**src/rtl/conv_enc_pkg.sv**
```systemverilog
// Shared definitions for the convolutional-encoder block scheduler.
// Holds the scheduler FSM encoding, block sizes in bytes, encoder startup
// blanking length and the per-block context latched at grant time.
package conv_enc_pkg;

    localparam int NUM_REQ         = 2;
    localparam int BYTE_W          = 8;
    localparam int CNT_W           = 11;   // holds LARGE_BYTES
    localparam int SMALL_BYTES     = 132;  // 1056 bits
    localparam int LARGE_BYTES     = 768;  // 6144 bits
    localparam int ENC_STARTUP_CYC = 2;
    localparam int RD_LAT          = 1;    // encoder output FIFO read latency

    typedef enum logic [1:0] {
        ST_IDLE,
        ST_START,
        ST_ENCODE,
        ST_DRAIN
    } sched_state_e;

    typedef struct packed {
        logic              len;
        logic [BYTE_W-1:0] tail;
        logic              src;
    } blk_ctx_t;

    function automatic logic [CNT_W-1:0] blk_bytes(input logic len);
        return len ? CNT_W'(LARGE_BYTES) : CNT_W'(SMALL_BYTES);
    endfunction

endpackage

```
**src/rtl/rr_arb2.sv**
```systemverilog
// Two-way round-robin picker.
//   clk, reset : rising-edge clock, synchronous active-high reset
//   req        : request vector
//   accept     : the current grant is taken; priority moves past the winner
//   grant      : one-hot grant, 0 when nothing requests
module rr_arb2 (
    input  logic       clk,
    input  logic       reset,
    input  logic [1:0] req,
    input  logic       accept,
    output logic [1:0] grant
);
    logic ptr;   // requester currently holding priority
    logic other;

    assign other = ~ptr;

    always_comb begin
        grant = 2'b00;
        if (req[ptr])        grant[ptr]   = 1'b1;
        else if (req[other]) grant[other] = 1'b1;
    end

    always_ff @(posedge clk) begin
        if (reset)                 ptr <= 1'b0;
        else if (accept && |grant) ptr <= ~grant[1];
    end
endmodule

```
**src/rtl/conv_enc_sched.sv**
```systemverilog
// Schedules code blocks from two requesters onto one shared encoder, then
// drains the encoder's output FIFOs to a downstream byte stream.
//   clk, reset           : rising-edge clock, synchronous active-high reset
//   req/req_len/req_tail : per-requester ready flag, size select, tail byte
//   src_*                : per-requester block FIFO, muxed to the encoder
//   grant                : one-hot current owner of the encoder
//   enc_*                : encoder handshake (block ready, len, tail, data)
//   drain_rdreq          : read strobe to the encoder output FIFOs
//   out_valid/last/src   : output byte qualifiers, out_ready from downstream
//   busy                 : FSM not idle
// Optional: CONV_SCHED_STATS_EN adds blk_cnt0/blk_cnt1 completed-block counts.
module conv_enc_sched
    import conv_enc_pkg::*;
(
    input  logic                            clk,
    input  logic                            reset,
    input  logic [NUM_REQ-1:0]              req,
    input  logic [NUM_REQ-1:0]              req_len,
    input  logic [NUM_REQ-1:0][BYTE_W-1:0]  req_tail,
    input  logic [NUM_REQ-1:0][BYTE_W-1:0]  src_data,
    input  logic [NUM_REQ-1:0]              src_empty,
    output logic [NUM_REQ-1:0]              src_rdreq,
    output logic [NUM_REQ-1:0]              grant,
    output logic                            enc_blk_ready,
    output logic                            enc_len,
    output logic [BYTE_W-1:0]               enc_tail,
    output logic [BYTE_W-1:0]               enc_blk_data,
    output logic                            enc_blk_empty,
    input  logic                            enc_blk_rdreq,
    input  logic                            enc_done,
    output logic                            drain_rdreq,
    output logic                            out_valid,
    output logic                            out_last,
    output logic                            out_src,
    input  logic                            out_ready,
    output logic                            busy
`ifdef CONV_SCHED_STATS_EN
    ,
    output logic [15:0]                     blk_cnt0,
    output logic [15:0]                     blk_cnt1
`endif
);
    sched_state_e         state, state_nxt;
    logic [NUM_REQ-1:0]   arb_gnt;
    logic [NUM_REQ-1:0]   grant_q;
    blk_ctx_t             ctx_q;
    logic [1:0]           su_cnt;
    logic                 su_done;
    logic [CNT_W-1:0]     byte_cnt;
    logic [RD_LAT:1]      vld_pipe;
    logic [RD_LAT:1]      last_pipe;
    logic                 win;
    logic                 take;

    assign take = (state == ST_IDLE) && |req;
    assign win  = arb_gnt[1];

    rr_arb2 u_arb (
        .clk    (clk),
        .reset  (reset),
        .req    (req),
        .accept (take),
        .grant  (arb_gnt)
    );

    // Encoder may leave enc_done high from the previous block; blank it
    // until it has had ENC_STARTUP_CYC cycles to clear.
    assign su_done = (su_cnt == 2'(ENC_STARTUP_CYC));

    always_ff @(posedge clk) begin
        if (reset) state <= ST_IDLE;
        else       state <= state_nxt;
    end

    always_comb begin
        state_nxt = state;
        case (state)
            ST_IDLE:   if (|req)               state_nxt = ST_START;
            ST_START:                          state_nxt = ST_ENCODE;
            ST_ENCODE: if (su_done && enc_done) state_nxt = ST_DRAIN;
            ST_DRAIN:  if (out_last)           state_nxt = ST_IDLE;
            default:                           state_nxt = ST_IDLE;
        endcase
    end

    assign busy          = (state != ST_IDLE);
    assign enc_blk_ready = (state == ST_START);
    assign drain_rdreq   = (state == ST_DRAIN) && out_ready && (byte_cnt != '0);
    assign out_valid     = vld_pipe[RD_LAT];
    assign out_last      = last_pipe[RD_LAT];
    assign grant         = grant_q;
    assign enc_len       = ctx_q.len;
    assign enc_tail      = ctx_q.tail;
    assign out_src       = ctx_q.src;

    always_ff @(posedge clk) begin
        if (reset) begin
            grant_q   <= '0;
            ctx_q     <= '0;
            su_cnt    <= '0;
            byte_cnt  <= '0;
            vld_pipe  <= '0;
            last_pipe <= '0;
        end else begin
            // Output FIFO read latency: qualifiers trail the strobe.
            vld_pipe  <= (vld_pipe << 1)  | RD_LAT'(drain_rdreq);
            last_pipe <= (last_pipe << 1) | RD_LAT'(drain_rdreq && byte_cnt == CNT_W'(1));
            case (state)
                ST_IDLE: if (take) begin
                    grant_q <= arb_gnt;
                    ctx_q   <= '{len: req_len[win], tail: req_tail[win], src: win};
                end
                ST_START: su_cnt <= '0;
                ST_ENCODE: begin
                    if (!su_done) su_cnt <= su_cnt + 2'd1;
                    if (state_nxt == ST_DRAIN) byte_cnt <= blk_bytes(ctx_q.len);
                end
                ST_DRAIN: begin
                    if (drain_rdreq) byte_cnt <= byte_cnt - CNT_W'(1);
                    if (out_last)    grant_q  <= '0;
                end
                default: ;
            endcase
        end
    end

    // Block-FIFO path follows the latched owner; parked when nobody owns it.
    always_comb begin
        enc_blk_data  = '0;
        enc_blk_empty = 1'b1;
        src_rdreq     = '0;
        if (|grant_q) begin
            enc_blk_data           = src_data[ctx_q.src];
            enc_blk_empty          = src_empty[ctx_q.src];
            src_rdreq[ctx_q.src]   = enc_blk_rdreq;
        end
    end

`ifdef CONV_SCHED_STATS_EN
    always_ff @(posedge clk) begin
        if (reset) begin
            blk_cnt0 <= '0;
            blk_cnt1 <= '0;
        end else if (out_last) begin
            if (ctx_q.src) blk_cnt1 <= blk_cnt1 + 16'd1;
            else           blk_cnt0 <= blk_cnt0 + 16'd1;
        end
    end
`endif
endmodule

```
**config.mk**
```make
export PLATFORM = asap7
export DESIGN_NAME = conv_enc_sched
export DESIGN_NICKNAME = d
export VERILOG_FILES = /design/src/rtl/conv_enc_pkg.sv /design/src/rtl/rr_arb2.sv /design/src/rtl/conv_enc_sched.sv
export SDC_FILE = /design/constraint.sdc
export NUM_CORES = 1
export LEC_CHECK = 0
export ABC_AREA = 1
export BUFFER_PORTS_ARGS = -buffer_cell BUFx2_ASAP7_75t_R
export CORE_UTILIZATION = 52
export CORNER = TC
export DETAILED_ROUTE_END_ITERATION = 6
export PLACE_DENSITY = 0.81
export SETUP_SLACK_MARGIN = 50.0
export SYNTH_ARGS = -nofsm -noshare
export SYNTH_HDL_FRONTEND = slang
export SYNTH_SLANG_ARGS = --single-unit
export TNS_END_PERCENT = 1
```
**constraint.sdc**
```tcl
# times in ps, capacitances in fF
create_clock -name clk -period 365 [get_ports clk]
set_clock_uncertainty 15 [all_clocks]
set_input_delay 73 -clock clk [delete_from_list [all_inputs] [get_ports clk]]
set_output_delay 73 -clock clk [all_outputs]
set_load 2 [all_outputs]
```
**asap7_excerpts/config.mk**
```make
# Some lines of asap7/config.mk
# A value set with ?= is a default, which the design's own settings replace.
export DONT_USE_CELLS          = *x1p*_ASAP7* *xp*_ASAP7*
export DONT_USE_CELLS          += SDF* ICG*
export MIN_ROUTING_LAYER       ?= M2
export MIN_CLK_ROUTING_LAYER   ?= M4
export MAX_ROUTING_LAYER       ?= M7
```
**asap7_excerpts/tech.lef**
```lef
# Some lines of asap7/lef/asap7_tech_1x_201209.lef
LAYER M2
  TYPE ROUTING ;
  DIRECTION HORIZONTAL ;
  WIDTH 0.018 ;
  PITCH 0.045 0.036 ;
END M2
LAYER M3
  TYPE ROUTING ;
  DIRECTION VERTICAL ;
  PITCH 0.036 ;
  WIDTH 0.018 ;
END M3
LAYER M4
  TYPE ROUTING ;
  DIRECTION HORIZONTAL ;
  PITCH 0.048 ;
  WIDTH 0.024 ;
END M4
LAYER M5
  TYPE ROUTING ;
  DIRECTION VERTICAL ;
  PITCH 0.048 ;
  WIDTH 0.024 ;
END M5
LAYER M6
  TYPE ROUTING ;
  DIRECTION HORIZONTAL ;
  PITCH 0.064 ;
  WIDTH 0.032 ;
END M6
LAYER M7
  TYPE ROUTING ;
  DIRECTION VERTICAL ;
  PITCH 0.064 ;
  WIDTH 0.032 ;
  TYPE ROUTING ;
  DIRECTION VERTICAL ;
END M7
# Some lines of asap7/lef/asap7sc7p5t_28_R_1x_220121a.lef
SITE asap7sc7p5t
  CLASS CORE ;
  SIZE 0.054 BY 0.270 ;
END asap7sc7p5t
```
**asap7_excerpts/setRC.tcl**
```tcl
# Some lines of asap7/setRC.tcl
# Resistance in kohm and capacitance in fF, per um of wire. Final timing uses extracted values instead.
set_layer_rc -layer M2 -resistance 4.62311E-02 -capacitance 1.84542E-01
set_layer_rc -layer M3 -resistance 3.63251E-02 -capacitance 1.53955E-01
set_layer_rc -layer M4 -resistance 2.03083E-02 -capacitance 1.89434E-01
set_layer_rc -layer M5 -resistance 1.93005E-02 -capacitance 1.71593E-01
set_layer_rc -layer M6 -resistance 1.18619E-02 -capacitance 1.76146E-01
set_layer_rc -layer M7 -resistance 1.25311E-02 -capacitance 1.47030E-01
set_wire_rc -signal -resistance 3.23151E-02 -capacitance 1.73323E-01
set_wire_rc -clock -resistance 5.13971E-02 -capacitance 1.44549E-01
```
**asap7_excerpts/cells.lib**
```liberty
/* Excerpt of the cell library that the flow read, with its values unchanged. Cells: for some kinds
   of gate, the type with the most instances after synthesis (run 1). It also covers part of the
   worst setup path after synthesis (run 1). Delay tables are given for some arcs of that path, cut
   to the rows and columns near its slews and loads. Units and nominal conditions, the same in each
   file, are given once. Everything else is left out. */
/* asap7/lib/NLDM/asap7sc7p5t_INVBUF_RVT_TT_nldm_220122.lib.gz */
library (asap7sc7p5t_INVBUF_RVT_TT_nldm_211120) {
  delay_model : table_lookup;
  capacitive_load_unit (1,ff);
  leakage_power_unit : "1pW";
  time_unit : "1ps";
  voltage_unit : "1V";
  nom_temperature : 25;
  nom_voltage : 0.7;
  operating_conditions (PVT_0P7V_25C) {
    process : 1;
    temperature : 25;
    voltage : 0.7;
  }
  cell (INVx1_ASAP7_75t_R) {
    area : 0.04374;
    leakage_power () {
      value : 51.1588;
    }
    pin (Y) {
      direction : output;
      function : "!A";
      max_capacitance : 46.08;
    }
    pin (A) {
      direction : input;
      capacitance : 0.619928;
    }
  }
}
/* asap7/lib/NLDM/asap7sc7p5t_OA_RVT_TT_nldm_211120.lib.gz */
library (asap7sc7p5t_OA_RVT_TT_nldm_211120) {
  lu_table_template (delay_template_7x7_x1) {
    variable_1 : input_net_transition;
    variable_2 : total_output_net_capacitance;
  }
  cell (OA21x2_ASAP7_75t_R) {
    area : 0.10206;
    leakage_power () {
      value : 177.822;
    }
    pin (Y) {
      direction : output;
      function : "(A1 * B) + (A2 * B)";
      max_capacitance : 92.16;
    }
    pin (A1) {
      direction : input;
      capacitance : 0.554684;
    }
    pin (A2) {
      direction : input;
      capacitance : 0.584891;
    }
    pin (B) {
      direction : input;
      capacitance : 0.572654;
    }
  }
  cell (OAI21x1_ASAP7_75t_R) {
    area : 0.11664;
    pin (Y) {
      direction : output;
      function : "(!A1 * !A2) + (!B)";
      max_capacitance : 46.08;
      timing () {
        related_pin : "A2";
        timing_sense : negative_unate;
        timing_type : combinational;
        cell_fall (delay_template_7x7_x1) {
          index_1 ("10, 20, 40, 80");
          index_2 ("1.44, 2.88, 5.76, 11.52");
          values ( \
            "11.2579, 15.4091, 23.6117, 39.9646", \
            "13.4981, 17.8524, 26.0543, 42.4635", \
            "16.9359, 21.9755, 30.9006, 47.2554", \
            "21.7487, 28.0838, 38.6772, 56.7831" \
          );
        }
      }
    }
    pin (A1) {
      direction : input;
      capacitance : 1.1124;
    }
    pin (A2) {
      direction : input;
      capacitance : 0.952497;
    }
    pin (B) {
      direction : input;
      capacitance : 1.25069;
    }
  }
}
/* asap7/lib/NLDM/asap7sc7p5t_SEQ_RVT_TT_nldm_220123.lib */
library (asap7sc7p5t_SEQ_RVT_TT_nldm_220123) {
  lu_table_template (delay_template_7x7) {
    variable_1 : input_net_transition;
    variable_2 : total_output_net_capacitance;
  }
  cell (DFFHQNx1_ASAP7_75t_R) {
    area : 0.2916;
    leakage_power () {
      value : 229.737;
    }
    pin (QN) {
      direction : output;
      function : "IQN";
      max_capacitance : 46.08;
      timing () {
        related_pin : "CLK";
        timing_sense : non_unate;
        timing_type : rising_edge;
        cell_fall (delay_template_7x7) {
          index_1 ("5, 10");
          index_2 ("2.88, 5.76");
          values ( \
            "58.9449, 71.3712", \
            "60.6831, 73.1098" \
          );
        }
      }
    }
    pin (CLK) {
      direction : input;
      capacitance : 0.474736;
    }
    pin (D) {
      direction : input;
      capacitance : 0.558822;
    }
    ff (IQN,IQNN) {
      clocked_on : "CLK";
      next_state : "!D";
    }
  }
}
/* asap7/lib/NLDM/asap7sc7p5t_SIMPLE_RVT_TT_nldm_211120.lib.gz */
library (asap7sc7p5t_SIMPLE_RVT_TT_nldm_211120) {
  lu_table_template (delay_template_7x7_x1) {
    variable_1 : input_net_transition;
    variable_2 : total_output_net_capacitance;
  }
  cell (NAND2x1_ASAP7_75t_R) {
    area : 0.08748;
    leakage_power () {
      value : 91.2355;
    }
    pin (Y) {
      direction : output;
      function : "(!A) + (!B)";
      max_capacitance : 46.08;
    }
    pin (A) {
      direction : input;
      capacitance : 0.990183;
    }
    pin (B) {
      direction : input;
      capacitance : 0.990331;
    }
  }
  cell (NAND2x2_ASAP7_75t_R) {
    area : 0.1458;
    pin (Y) {
      direction : output;
      function : "(!A) + (!B)";
      max_capacitance : 92.16;
      timing () {
        related_pin : "A";
        timing_sense : negative_unate;
        timing_type : combinational;
        cell_rise (delay_template_7x7_x1) {
          index_1 ("20, 40, 80");
          index_2 ("2.88, 5.76, 11.52");
          values ( \
            "18.69, 24.5359, 36.0475", \
            "25.2834, 32.0861, 43.7188", \
            "34.6813, 43.8463, 58.3173" \
          );
        }
      }
      timing () {
        related_pin : "B";
        timing_sense : negative_unate;
        timing_type : combinational;
        cell_rise (delay_template_7x7_x1) {
          index_1 ("10, 20, 40");
          index_2 ("2.88, 5.76, 11.52");
          values ( \
            "13.3457, 19.2224, 30.8196", \
            "16.9193, 22.8014, 34.3481", \
            "22.6464, 30.0821, 42.0118" \
          );
        }
      }
    }
    pin (A) {
      direction : input;
      capacitance : 1.92205;
    }
    pin (B) {
      direction : input;
      capacitance : 2.03952;
    }
  }
  cell (NOR2x2_ASAP7_75t_R) {
    area : 0.1458;
    pin (Y) {
      direction : output;
      function : "(!A * !B)";
      max_capacitance : 92.16;
      timing () {
        related_pin : "A";
        timing_sense : negative_unate;
        timing_type : combinational;
        cell_rise (delay_template_7x7_x1) {
          index_1 ("20, 40, 80");
          index_2 ("1.44, 2.88");
          values ( \
            "13.3093, 16.5588", \
            "16.4824, 20.3832", \
            "20.5685, 25.7308" \
          );
        }
      }
    }
    pin (A) {
      direction : input;
      capacitance : 1.93079;
    }
    pin (B) {
      direction : input;
      capacitance : 2.05083;
    }
  }
}
```
After elaboration in Yosys (flattened, before gate mapping)
Cells that the tools add are included.
{"block": "word_totals", "ram_bits": 0, "mem_bits_ro": 0, "input_bits": 43, "output_inout_bits": 28, "latch_bits": 0, "mem_count": 0, "ff_bits": 30}
{"block": "op_classes", "multipliers": 0, "n_reduce_logical": 22, "n_eq_ne": 11, "shifts": 0, "add_sub_neg": 2, "n_mux": 36, "order_cmp": 7, "n_bitwise": 3, "div_mod_pow": 0}
{"cell": "$mux 8", "n": 5}
{"cell": "$mux 11", "n": 2}
{"cell": "$pmux 11 s2", "n": 1}
{"cell": "$mux 2", "n": 9}
{"cell": "$mux 1", "n": 12}
{"cell": "$eq 11x1->1 const B", "n": 1}
{"cell": "$reduce_bool 11->1", "n": 1}
{"cell": "$sub 11x1->11 const B", "n": 1}
{"cell": "$mux 10", "n": 1}
{"cell": "$logic_and 1x1->1", "n": 9}
{"cell": "$eq 2x2->1 const B", "n": 4}
{"cell": "$lt 1x2->1 const B", "n": 4}
{"cell": "$ne 2x2->1 const B", "n": 4}
{"cell": "$pmux 2 s2", "n": 2}
{"cell": "$pmux 2 s4", "n": 1}
{"cell": "$reduce_bool 2->1", "n": 4}
{"cell": "$reduce_and 3->1", "n": 2}
{"cell": "$reduce_or 2->1", "n": 3}
{"cell": "$reduce_and 2->1", "n": 2}
{"cell": "$demux 1 s1", "n": 3}
{"cell": "$ge 1x1->1 const B", "n": 3}
{"cell": "$add 2x1->2 const B", "n": 1}
{"cell": "$and 2x2->2", "n": 1}
{"cell": "$eq 2x1->1 const B", "n": 1}
{"cell": "other kinds (3)", "n": 4}

Depth between registers and ports, before layout
Gate-level depths: netlist (run 1).
{"block": "logic_depth", "word_depth": 9, "depth_mapped": 7}

By module
From an unflattened synthesis (run 1), not the netlist that was laid out.
{"block": "hier_totals", "cells_unflattened": 258, "hier_area_um2": 29.116}
{"mod": "conv_enc_sched", "n_inst": 1, "area_per_inst_um2": 27.994, "cells_each": 247}
{"mod": "rr_arb2", "n_inst": 1, "area_per_inst_um2": 1.123, "cells_each": 11}

Worst setup path before layout (run 1)
No wires, ideal clock.
{"block": "synth_path", "path_kind": "reg-to-reg", "from": "reg byte_cnt[0]", "to": "reg byte_cnt[8]", "setup_slack_ps": 90.0, "t_arrival_ps": 239.6, "path_buffers": 0, "setup_time_ps": 20.4, "period_less_slack_ps": 275.0, "path_stages_with_launch": 8, "required_time_ps": 329.6, "cell_sequence": "DFFHQNx1 -> NAND2x2 -> NOR2x2 -> NAND2x2 -> OAI21x1 -> NAND2x2 -> OAI21x1 -> NOR2x2"}
{"block": "synth_via", "elab_chain_len": 4, "word_cells_on_any_way": 7, "cone_classes": "add/sub (1); eq/ne (1); mux (2); reduce/logical (3)"}
{"element": "from (decl)", "line": "conv_enc_sched.sv:49", "source": "logic [CNT_W-1:0] byte_cnt;"}
{"element": "from (signal assigned)", "line": "conv_enc_sched.sv:116", "source": "if (state_nxt == ST_DRAIN) byte_cnt <= blk_bytes(ctx_q.len);"}
{"element": "from (signal assigned)", "line": "conv_enc_sched.sv:119", "source": "if (drain_rdreq) byte_cnt <= byte_cnt - CNT_W'(1);"}
{"element": "parallel branches: the longest is 4 deep, another holds $sub 11x1->11"}
Parallel ways; which one is timed is not known. The select of a mux whose other input is x is not followed.
A chain may end at the register's enable or synchronous reset.

Final worst setup path (run 1)
{"block": "layout_path", "from": "reg state[0]", "to": "out busy"}
{"block": "layout_via", "elab_chain_len": 1}
{"element": "from (decl)", "line": "conv_enc_sched.sv:43", "source": "sched_state_e state, state_nxt;"}
{"element": "from (signal assigned)", "line": "conv_enc_sched.sv:72", "source": "else state <= state_nxt;"}
{"element": "$reduce_bool 2->1", "line": "conv_enc_sched.sv:86", "source": "assign busy = (state != ST_IDLE);"}
{"element": "to (decl)", "line": "conv_enc_sched.sv:36", "source": "output logic busy"}
Every way passes these cells.

The excerpt's cells in the synthesized netlist (run 1)
{"cell_type": "INVx1", "n": 52, "total_area_um2": 2.274}
{"cell_type": "DFFHQNx1", "n": 30, "total_area_um2": 8.748}
{"cell_type": "OA21x2", "n": 28, "total_area_um2": 2.858}
{"cell_type": "NAND2x1", "n": 28, "total_area_um2": 2.449}
{"cell_type": "OAI21x1", "n": 11, "total_area_um2": 1.283}
{"cell_type": "NOR2x2", "n": 7, "total_area_um2": 1.021}
{"cell_type": "NAND2x2", "n": 3, "total_area_um2": 0.437}
{"cell_type": "other types (14)", "n": 94, "total_area_um2": 9.521}
{"cell_type": "all cells", "n": 253, "total_area_um2": 28.591}

Worst setup path after synthesis (run 1), arc by arc
No wires, ideal clock.
{"block": "synth_launch", "path_kind": "reg-to-reg", "launch_clock_arrival_ps": 0.0}
{"cell_type": "DFFHQNx1", "arc": "CLK to QN", "edges": "rise to fall", "in_slew_ps": 0.0, "load_fF": 3.94, "cell_delay_ps": 61.8}
{"cell_type": "NAND2x2", "arc": "A to Y", "edges": "fall to rise", "in_slew_ps": 41.6, "load_fF": 3.87, "cell_delay_ps": 28.0}
{"cell_type": "NOR2x2", "arc": "A to Y", "edges": "rise to fall", "in_slew_ps": 30.6, "load_fF": 9.23, "cell_delay_ps": 30.6}
{"cell_type": "NAND2x2", "arc": "A to Y", "edges": "fall to rise", "in_slew_ps": 39.5, "load_fF": 3.96, "cell_delay_ps": 27.6}
{"cell_type": "OAI21x1", "arc": "A2 to Y", "edges": "rise to fall", "in_slew_ps": 30.4, "load_fF": 3.64, "cell_delay_ps": 22.3}
{"cell_type": "NAND2x2", "arc": "B to Y", "edges": "fall to rise", "in_slew_ps": 30.0, "load_fF": 10.81, "cell_delay_ps": 36.7}
{"cell_type": "OAI21x1", "arc": "A2 to Y", "edges": "rise to fall", "in_slew_ps": 55.3, "load_fF": 1.93, "cell_delay_ps": 20.7}
{"cell_type": "NOR2x2", "arc": "A to Y", "edges": "fall to rise", "in_slew_ps": 24.1, "load_fF": 0.56, "cell_delay_ps": 11.9}
{"block": "synth_capture", "t_arrival_ps": 239.6, "required_time_ps": 329.6, "setup_slack_ps": 90.0}

==> flow_summary.json, run 1 <==
{
  "reg2reg_depth": 8,
  "timing.final.max_slew_violations": 0,
  "first_global_vias": 2292,
  "hp-class": "primary input to flop",
  "layout_common_cells": "BUFx2 (74), INVx1 (50), DFFHQNx1 (29)",
  "core_sq_um": 53.54,
  "yosysSeqAreaShare_pct": 30.60,
  "place_hpwl_um": 462.9,
  "crit_top_cell": "BUFx3",
  "drt_iter0_drc": 21,
  "path_delay_family": "buffers and inverters",
  "drc": 0,
  "clk_pin_slew_ps": 32,
  "hold_path_depth": 3,
  "cellPowerDensity_nw_per_um2": 6871,
  "synth_seq_cells": 30,
  "fin_nets": 378,
  "insertion_delay_ps": 52,
  "dieArea_sq_um": 88.64,
  "crit_type": "flop to output pin",
  "critPathCaptureType": "output pin",
  "switchingPower_uw": 83.84,
  "synth_nets": 296,
  "root_buffer": "BUFx2",
  "io_buffer_count": 70,
  "r2r-start": "state[0]",
  "p_int_uw": 167.9,
  "setup_viol": 0,
  "ys_types": 21,
  "tritoncts": "built",
  "dr_wl_m3_um": 296,
  "synth_flop_cell": "DFFHQNx1",
  "num_antenna_cells": 0,
  "worst_slack_ps": 56.05,
  "place.gp.congestion": 0.5169,
  "num_io_pins": 71,
  "grtUsageTotal_pct": 8.616,
  "stdcell_count": 390,
  "p_sw_share_pct": 33.30,
  "core.rowCount": 27,
  "min_from": "req_tail[6]",
  "drt_wl_total_um": 607,
  "start_util_pct": 53.40,
  "routed-wl-m4_um": 65,
  "regToRegSetupSlack_ps": 63,
  "via_per_inst": 6.151,
  "pwr-share-clk_pct": 22.7,
  "wl_per_cell_um": 1.556,
  "crit_required_ps": 277,
  "htree_num_levels": 2,
  "cts_sinks": 30,
  "overflow": 0,
  "setup.worst_path.start_class": "flop",
  "drv_cap": 0,
  "slowest_stage": "DFFHQNx1",
  "tightest_slew_ps": 129.6,
  "vias": 2399,
  "cp_max_fo": 10,
  "fin_crit_ps": 309.0,
  "relSlewSlack_pct": 59.49,
  "synth.avg_cell_area_sq_um": 0.1130,
  "path_buf_inv": 3,
  "netlist_instances": 253,
  "grt_pass1_wl_um": 989,
  "holdPathEnd": "enc_tail[6]",
  "vdd_drop_max_mv": 1.677,
  "leakage_nw": 34.57,
  "crit_chain": "BUFx3, NAND2x1, BUFx3, BUFx2",
  "period_share_pct": 84.64,
  "drive_gt1_share_pct": 43.75,
  "postRouteAntennaNets": 0,
  "critPathMaxStageDelay_ps": 66,
  "syn_area_sq_um": 28.59,
  "hold_buffers": 0,
  "critPathArrivalTime_ps": 221,
  "cts_buffers": 5,
  "pwr-share-seq_pct": 43.6,
  "die_w_um": 9.415,
  "tns_ps": 0,
  "status": "finished, final reports clean",
  "wl_m2_um": 211,
  "hold_violations": 0,
  "placed_cells": 369,
  "reg2reg_to": "byte_cnt[0]",
  "dpl_worst_slack_ps": 71.78,
  "fmax_ghz": 3.237,
  "areaGrowthSynthToFinish_pct": 28.15,
  "final_area_sq_um": 36.64,
  "die_y_um": 9.415,
  "comb_power_share_pct": 33.7,
  "ys_warn_count": 1,
  "ctsLongestPathBuffers": 2,
  "rsz0062_at_grt": "true",
  "dr.pass1.iters": 3,
  "grt_max_degree": 17,
  "async_flop_share_pct": 0,
  "final_common_cell": "BUFx2",
  "place_area_sq_um": 34.69
}
[layer usage]
metal / track usage [%] / vias to the layer above / part of all wire [%]
M7: 0 / - / 0
M6: 0 / 0 / 0
M5: 3.213 / 0 / 5.4
M4: 3.121 / 43 / 11
M3: 17.44 / 150 / 49
M2: 17.98 / 1237 / 35
M1: - / 969 / -
[layout make-up]
class / count / area, sq um
Fill cell: 310 / 16.90
Multi-Input combinational cell: 161 / 16.87
Tap cell: 54 / 1.575
Clock buffer: 6 / 0.4811
Sequential cell: 30 / 8.763
Timing Repair Buffer: 85 / 6.488
Clock inverter: 2 / 0.1458
Inverter: 52 / 2.318
[worst reg2reg max path, stage delays in order, from the launching register on]
cell and delay, ps:
DFFHQNx1 67, BUFx3 27, INVx1 14, NOR2x1 20, AND3x1 44, INVx1 24
NAND2x2 41, NAND2x1 19, AOI21x1 16
[registers in the layout, summed over array words and instances, names as in the netlist]
signal,cells
state,2
enc_len,1
out_src,1
grant,2
u_arb.ptr,1
byte_cnt,11
enc_tail,8
out_last,1
out_valid,1
su_cnt,2
[logic make-up (layout without fill, tap and decap cells)]
logic type             Yosys count  in the layout  synth area share [%]
AO/OA/AOI/OAI                   82             82                 31.21
AND/OR/NAND/NOR                 78             78                 27.03
buffers and inverters           62            145                 10.61
flip-flops                      30             30                 30.60
XOR/XNOR                         1              1                0.5609
[stage by stage]
step | hold WS, ps | total power [mW] | utilization (%)
2_1_floorplan | 52.55 | 0.1730 | -
3_3_place_gp | 52.75 | 0.1944 | 64.79
3_5_place_dp | 53.96 | 0.1951 | 64.79
4_1_cts | 21.50 | 0.2511 | 67.59
5_1_grt | 19.57 | 0.2589 | 68.44
6_report | 22.94 | 0.2517 | 68.44
[worst max-delay path by stage]
stage	start	end	slack (ps)	depth (start not counted)
floorplan	byte_cnt[0]	byte_cnt[8]	90	7
global route	byte_cnt[3]	drain_rdreq	47	5
global placement	byte_cnt[0]	byte_cnt[9]	76	7
detailed placement	byte_cnt[0]	byte_cnt[7]	72	7
finish	state[0]	busy	56	4
CTS	out_src	enc_blk_data[6]	43	3
[power by group through the flow]
| stage | combinational, mW | sequential (mW) | clock (mW) |
|---|---|---|---|
| final | 0.0847 | 0.110 | 0.0572 |
| after global routing | 0.0888 | 0.110 | 0.0601 |
| after CTS | 0.0827 | 0.110 | 0.0581 |
| after detailed placement | 0.0803 | 0.115 | 0 |
| after global placement | 0.0796 | 0.115 | 0 |
| after floorplan | 0.0596 | 0.113 | 0 |
[what timing repair did]
action	4_1_cts	5_1_grt
resized for setup	3	3
setup endpoints to repair	12	12
setup buffers	9	4
pin swaps	3	3
[cells in the mapped netlist, types with 3 or more instances]
cell type | n | area share [%]
OR3x1 | 9 | 2.8
DFFHQNx1 | 30 | 31
NAND3x1 | 4 | 2.2
OA211x2 | 3 | 1.2
NOR2x1 | 13 | 4.0
INVx1 | 52 | 8.0
BUFx2 | 8 | 2.0
AOI22x1 | 3 | 1.5
NOR2x2 | 7 | 3.6
AND2x2 | 7 | 2.1
NAND2x1 | 28 | 8.6
NAND2x2 | 3 | 1.5
OAI21x1 | 11 | 4.5
AO21x1 | 11 | 3.4
OA21x2 | 28 | 10
AOI21x1 | 26 | 11
AND3x1 | 5 | 1.5
Power figures use the tool's default switching activity.
==> inputs of run 2 (changes only) <==
Clock period 365 ps to 320 ps, I/O delays scaled along.
==> run 2 against run 1 <==
Against the previous run:
- clock power grew 40%
- critical path depth grew 1
- worst hold slack lost 8.0 ps
- critical path type unchanged
- critical endpoint is now drain_rdreq
- largest cell class unchanged
- largest power group unchanged
==> flow_summary.json, run 2 (synthesized netlist as in run 1, its figures left out) <==
{
  "grt_max_degree": 17,
  "htree_num_levels": 2,
  "drv_cap": 0,
  "m4_usage_pct": 3.027,
  "cellPowerDensity_nw_per_um2": 8105,
  "drt_wl_total_um": 619,
  "drt_iter0_drc": 29,
  "slowest_stage": "DFFHQNx1",
  "layout_common_cells": "BUFx2 (69), INVx1 (50), DFFHQNx1 (30)",
  "path_delay_family": "simple AND/OR/NAND/NOR gates",
  "vdd_drop_max_mv": 1.878,
  "largest_reg_flops": 11,
  "critPathMaxStageDelay_ps": 60,
  "total_power_uw": 305.8,
  "drc": 0,
  "postRouteAntennaNets": 0,
  "grt_pass1_wl_um": 1018,
  "rsz0062_at_grt": "true",
  "setup.worst_path.start_class": "flop",
  "grtUsageTotal_pct": 8.975,
  "setup_viol": 0,
  "use_m3_pct": 18.65,
  "top_register": "byte_cnt",
  "fmax_ghz": 3.365,
  "path_buf_inv": 1,
  "first_global_vias": 2397,
  "tns_ps": 0,
  "hold_violations": 0,
  "hold_buffers": 0,
  "fin_crit_ps": 297.2,
  "crit_cells": 5,
  "wl_per_cell_um": 1.559,
  "leakage_nw": 36.83,
  "start_util_pct": 53.40,
  "io_buffer_count": 70,
  "tightest_slew_ps": 127.2,
  "root_buffer": "BUFx2",
  "critPathCaptureType": "output pin",
  "reg2reg_depth": 8,
  "hp-class": "primary input to flop",
  "crit_type": "flop to output pin",
  "areaGrowthSynthToFinish_pct": 31.98,
  "tritoncts": "built",
  "place_hpwl_um": 460.1,
  "cp_max_fo": 2,
  "die_y_um": 9.415,
  "hold_path_depth": 3,
  "vias": 2416,
  "crit_chain": "NAND2x1, NOR2x2, AND2x4, AOI21x1, BUFx3",
  "num_antenna_cells": 0,
  "relSlewSlack_pct": 60.24,
  "drive_gt1_share_pct": 44.61,
  "via_per_inst": 6.086,
  "die_w_um": 9.415,
  "core_sq_um": 53.54,
  "insertion_delay_ps": 51,
  "dieArea_sq_um": 88.64,
  "top_usage_layer": "M3",
  "period_share_pct": 92.88,
  "clk_pin_slew_ps": 30,
  "num_io_pins": 71,
  "place.gp.congestion": 0.5383,
  "core.rowCount": 27,
  "fin_nets": 386,
  "cts_buffers": 5,
  "overflow": 0,
  "critPathArrivalTime_ps": 218,
  "status": "finished, final reports clean",
  "cts_sinks": 30,
  "final_common_cell": "BUFx2",
  "dr.pass1.iters": 2,
  "timing.final.max_slew_violations": 0,
  "crit_required_ps": 241,
  "ctsLongestPathBuffers": 2,
  "grtUsagem2_pct": 17.68
}
[run 2: changes by cell type in the layout (fill, tap and decap cells not counted), sizes merged]
cell   before  now
NAND2      31   32
INV        54   53
BUF        91   98
[run 2: where the power goes]
part	internal [mW]	switching [mW]	total [mW]
logic	0.0496	0.0513	0.101
clock network	0.0419	0.0383	0.0802
registers	0.121	0.00412	0.125
[run 2: layer usage]
metal	wire [um]	vias up
M1	-	985
M2	226	1255
M3	298	123
M4	50	53
M5	43	0
M6	0	0
M7	0	-
[run 2: final timing paths]
kind          startpoint          end  slack, ps
max          byte_cnt[2]  drain_rdreq         23
min          req_tail[6]  enc_tail[6]         15
min reg2reg  enc_tail[2]  enc_tail[2]         53
max reg2reg  byte_cnt[2]  byte_cnt[7]         32
[run 2: tightest hold or removal path, cell delays in order]
cell	delay, ps
BUFx2	15
AOI22x1	10
AOI21x1	9
[run 2: what timing repair did]
action	CTS	global route
setup buffers	13	1
endpoints found under the setup margin	24	27
hold endpoints to repair	0	0
pin swaps	7	3
cloned	2	0
gates resized for setup	18	0
[run 2: layout make-up]
type / count / area [sq um]
flip-flops and latches: 30 / 8.748
clock buffers: 7 / 0.7727
multi-input cells: 162 / 17.13
repair inverters: 1 / 0.08748
repair buffers: 91 / 7.086
fillers: 294 / 15.80
well taps: 54 / 1.575
inverters: 52 / 2.333
[run 2: metrics by stage]
stage | util, % | hold WS [ps] | std cells | setup WS, ps | instance area [sq um]
after global routing | 70.48 | 13.66 | 397 | 14.59 | 37.73
after floorplan | - | 52.55 | 253 | 47.79 | 28.59
after detailed placement | 65.60 | 53.65 | 374 | 27.22 | 35.12
final | 70.48 | 14.97 | 397 | 22.78 | 37.73
after global placement | 65.60 | 52.74 | 374 | 32.43 | 35.12
after CTS | 70.32 | 14.72 | 396 | 25.58 | 37.65
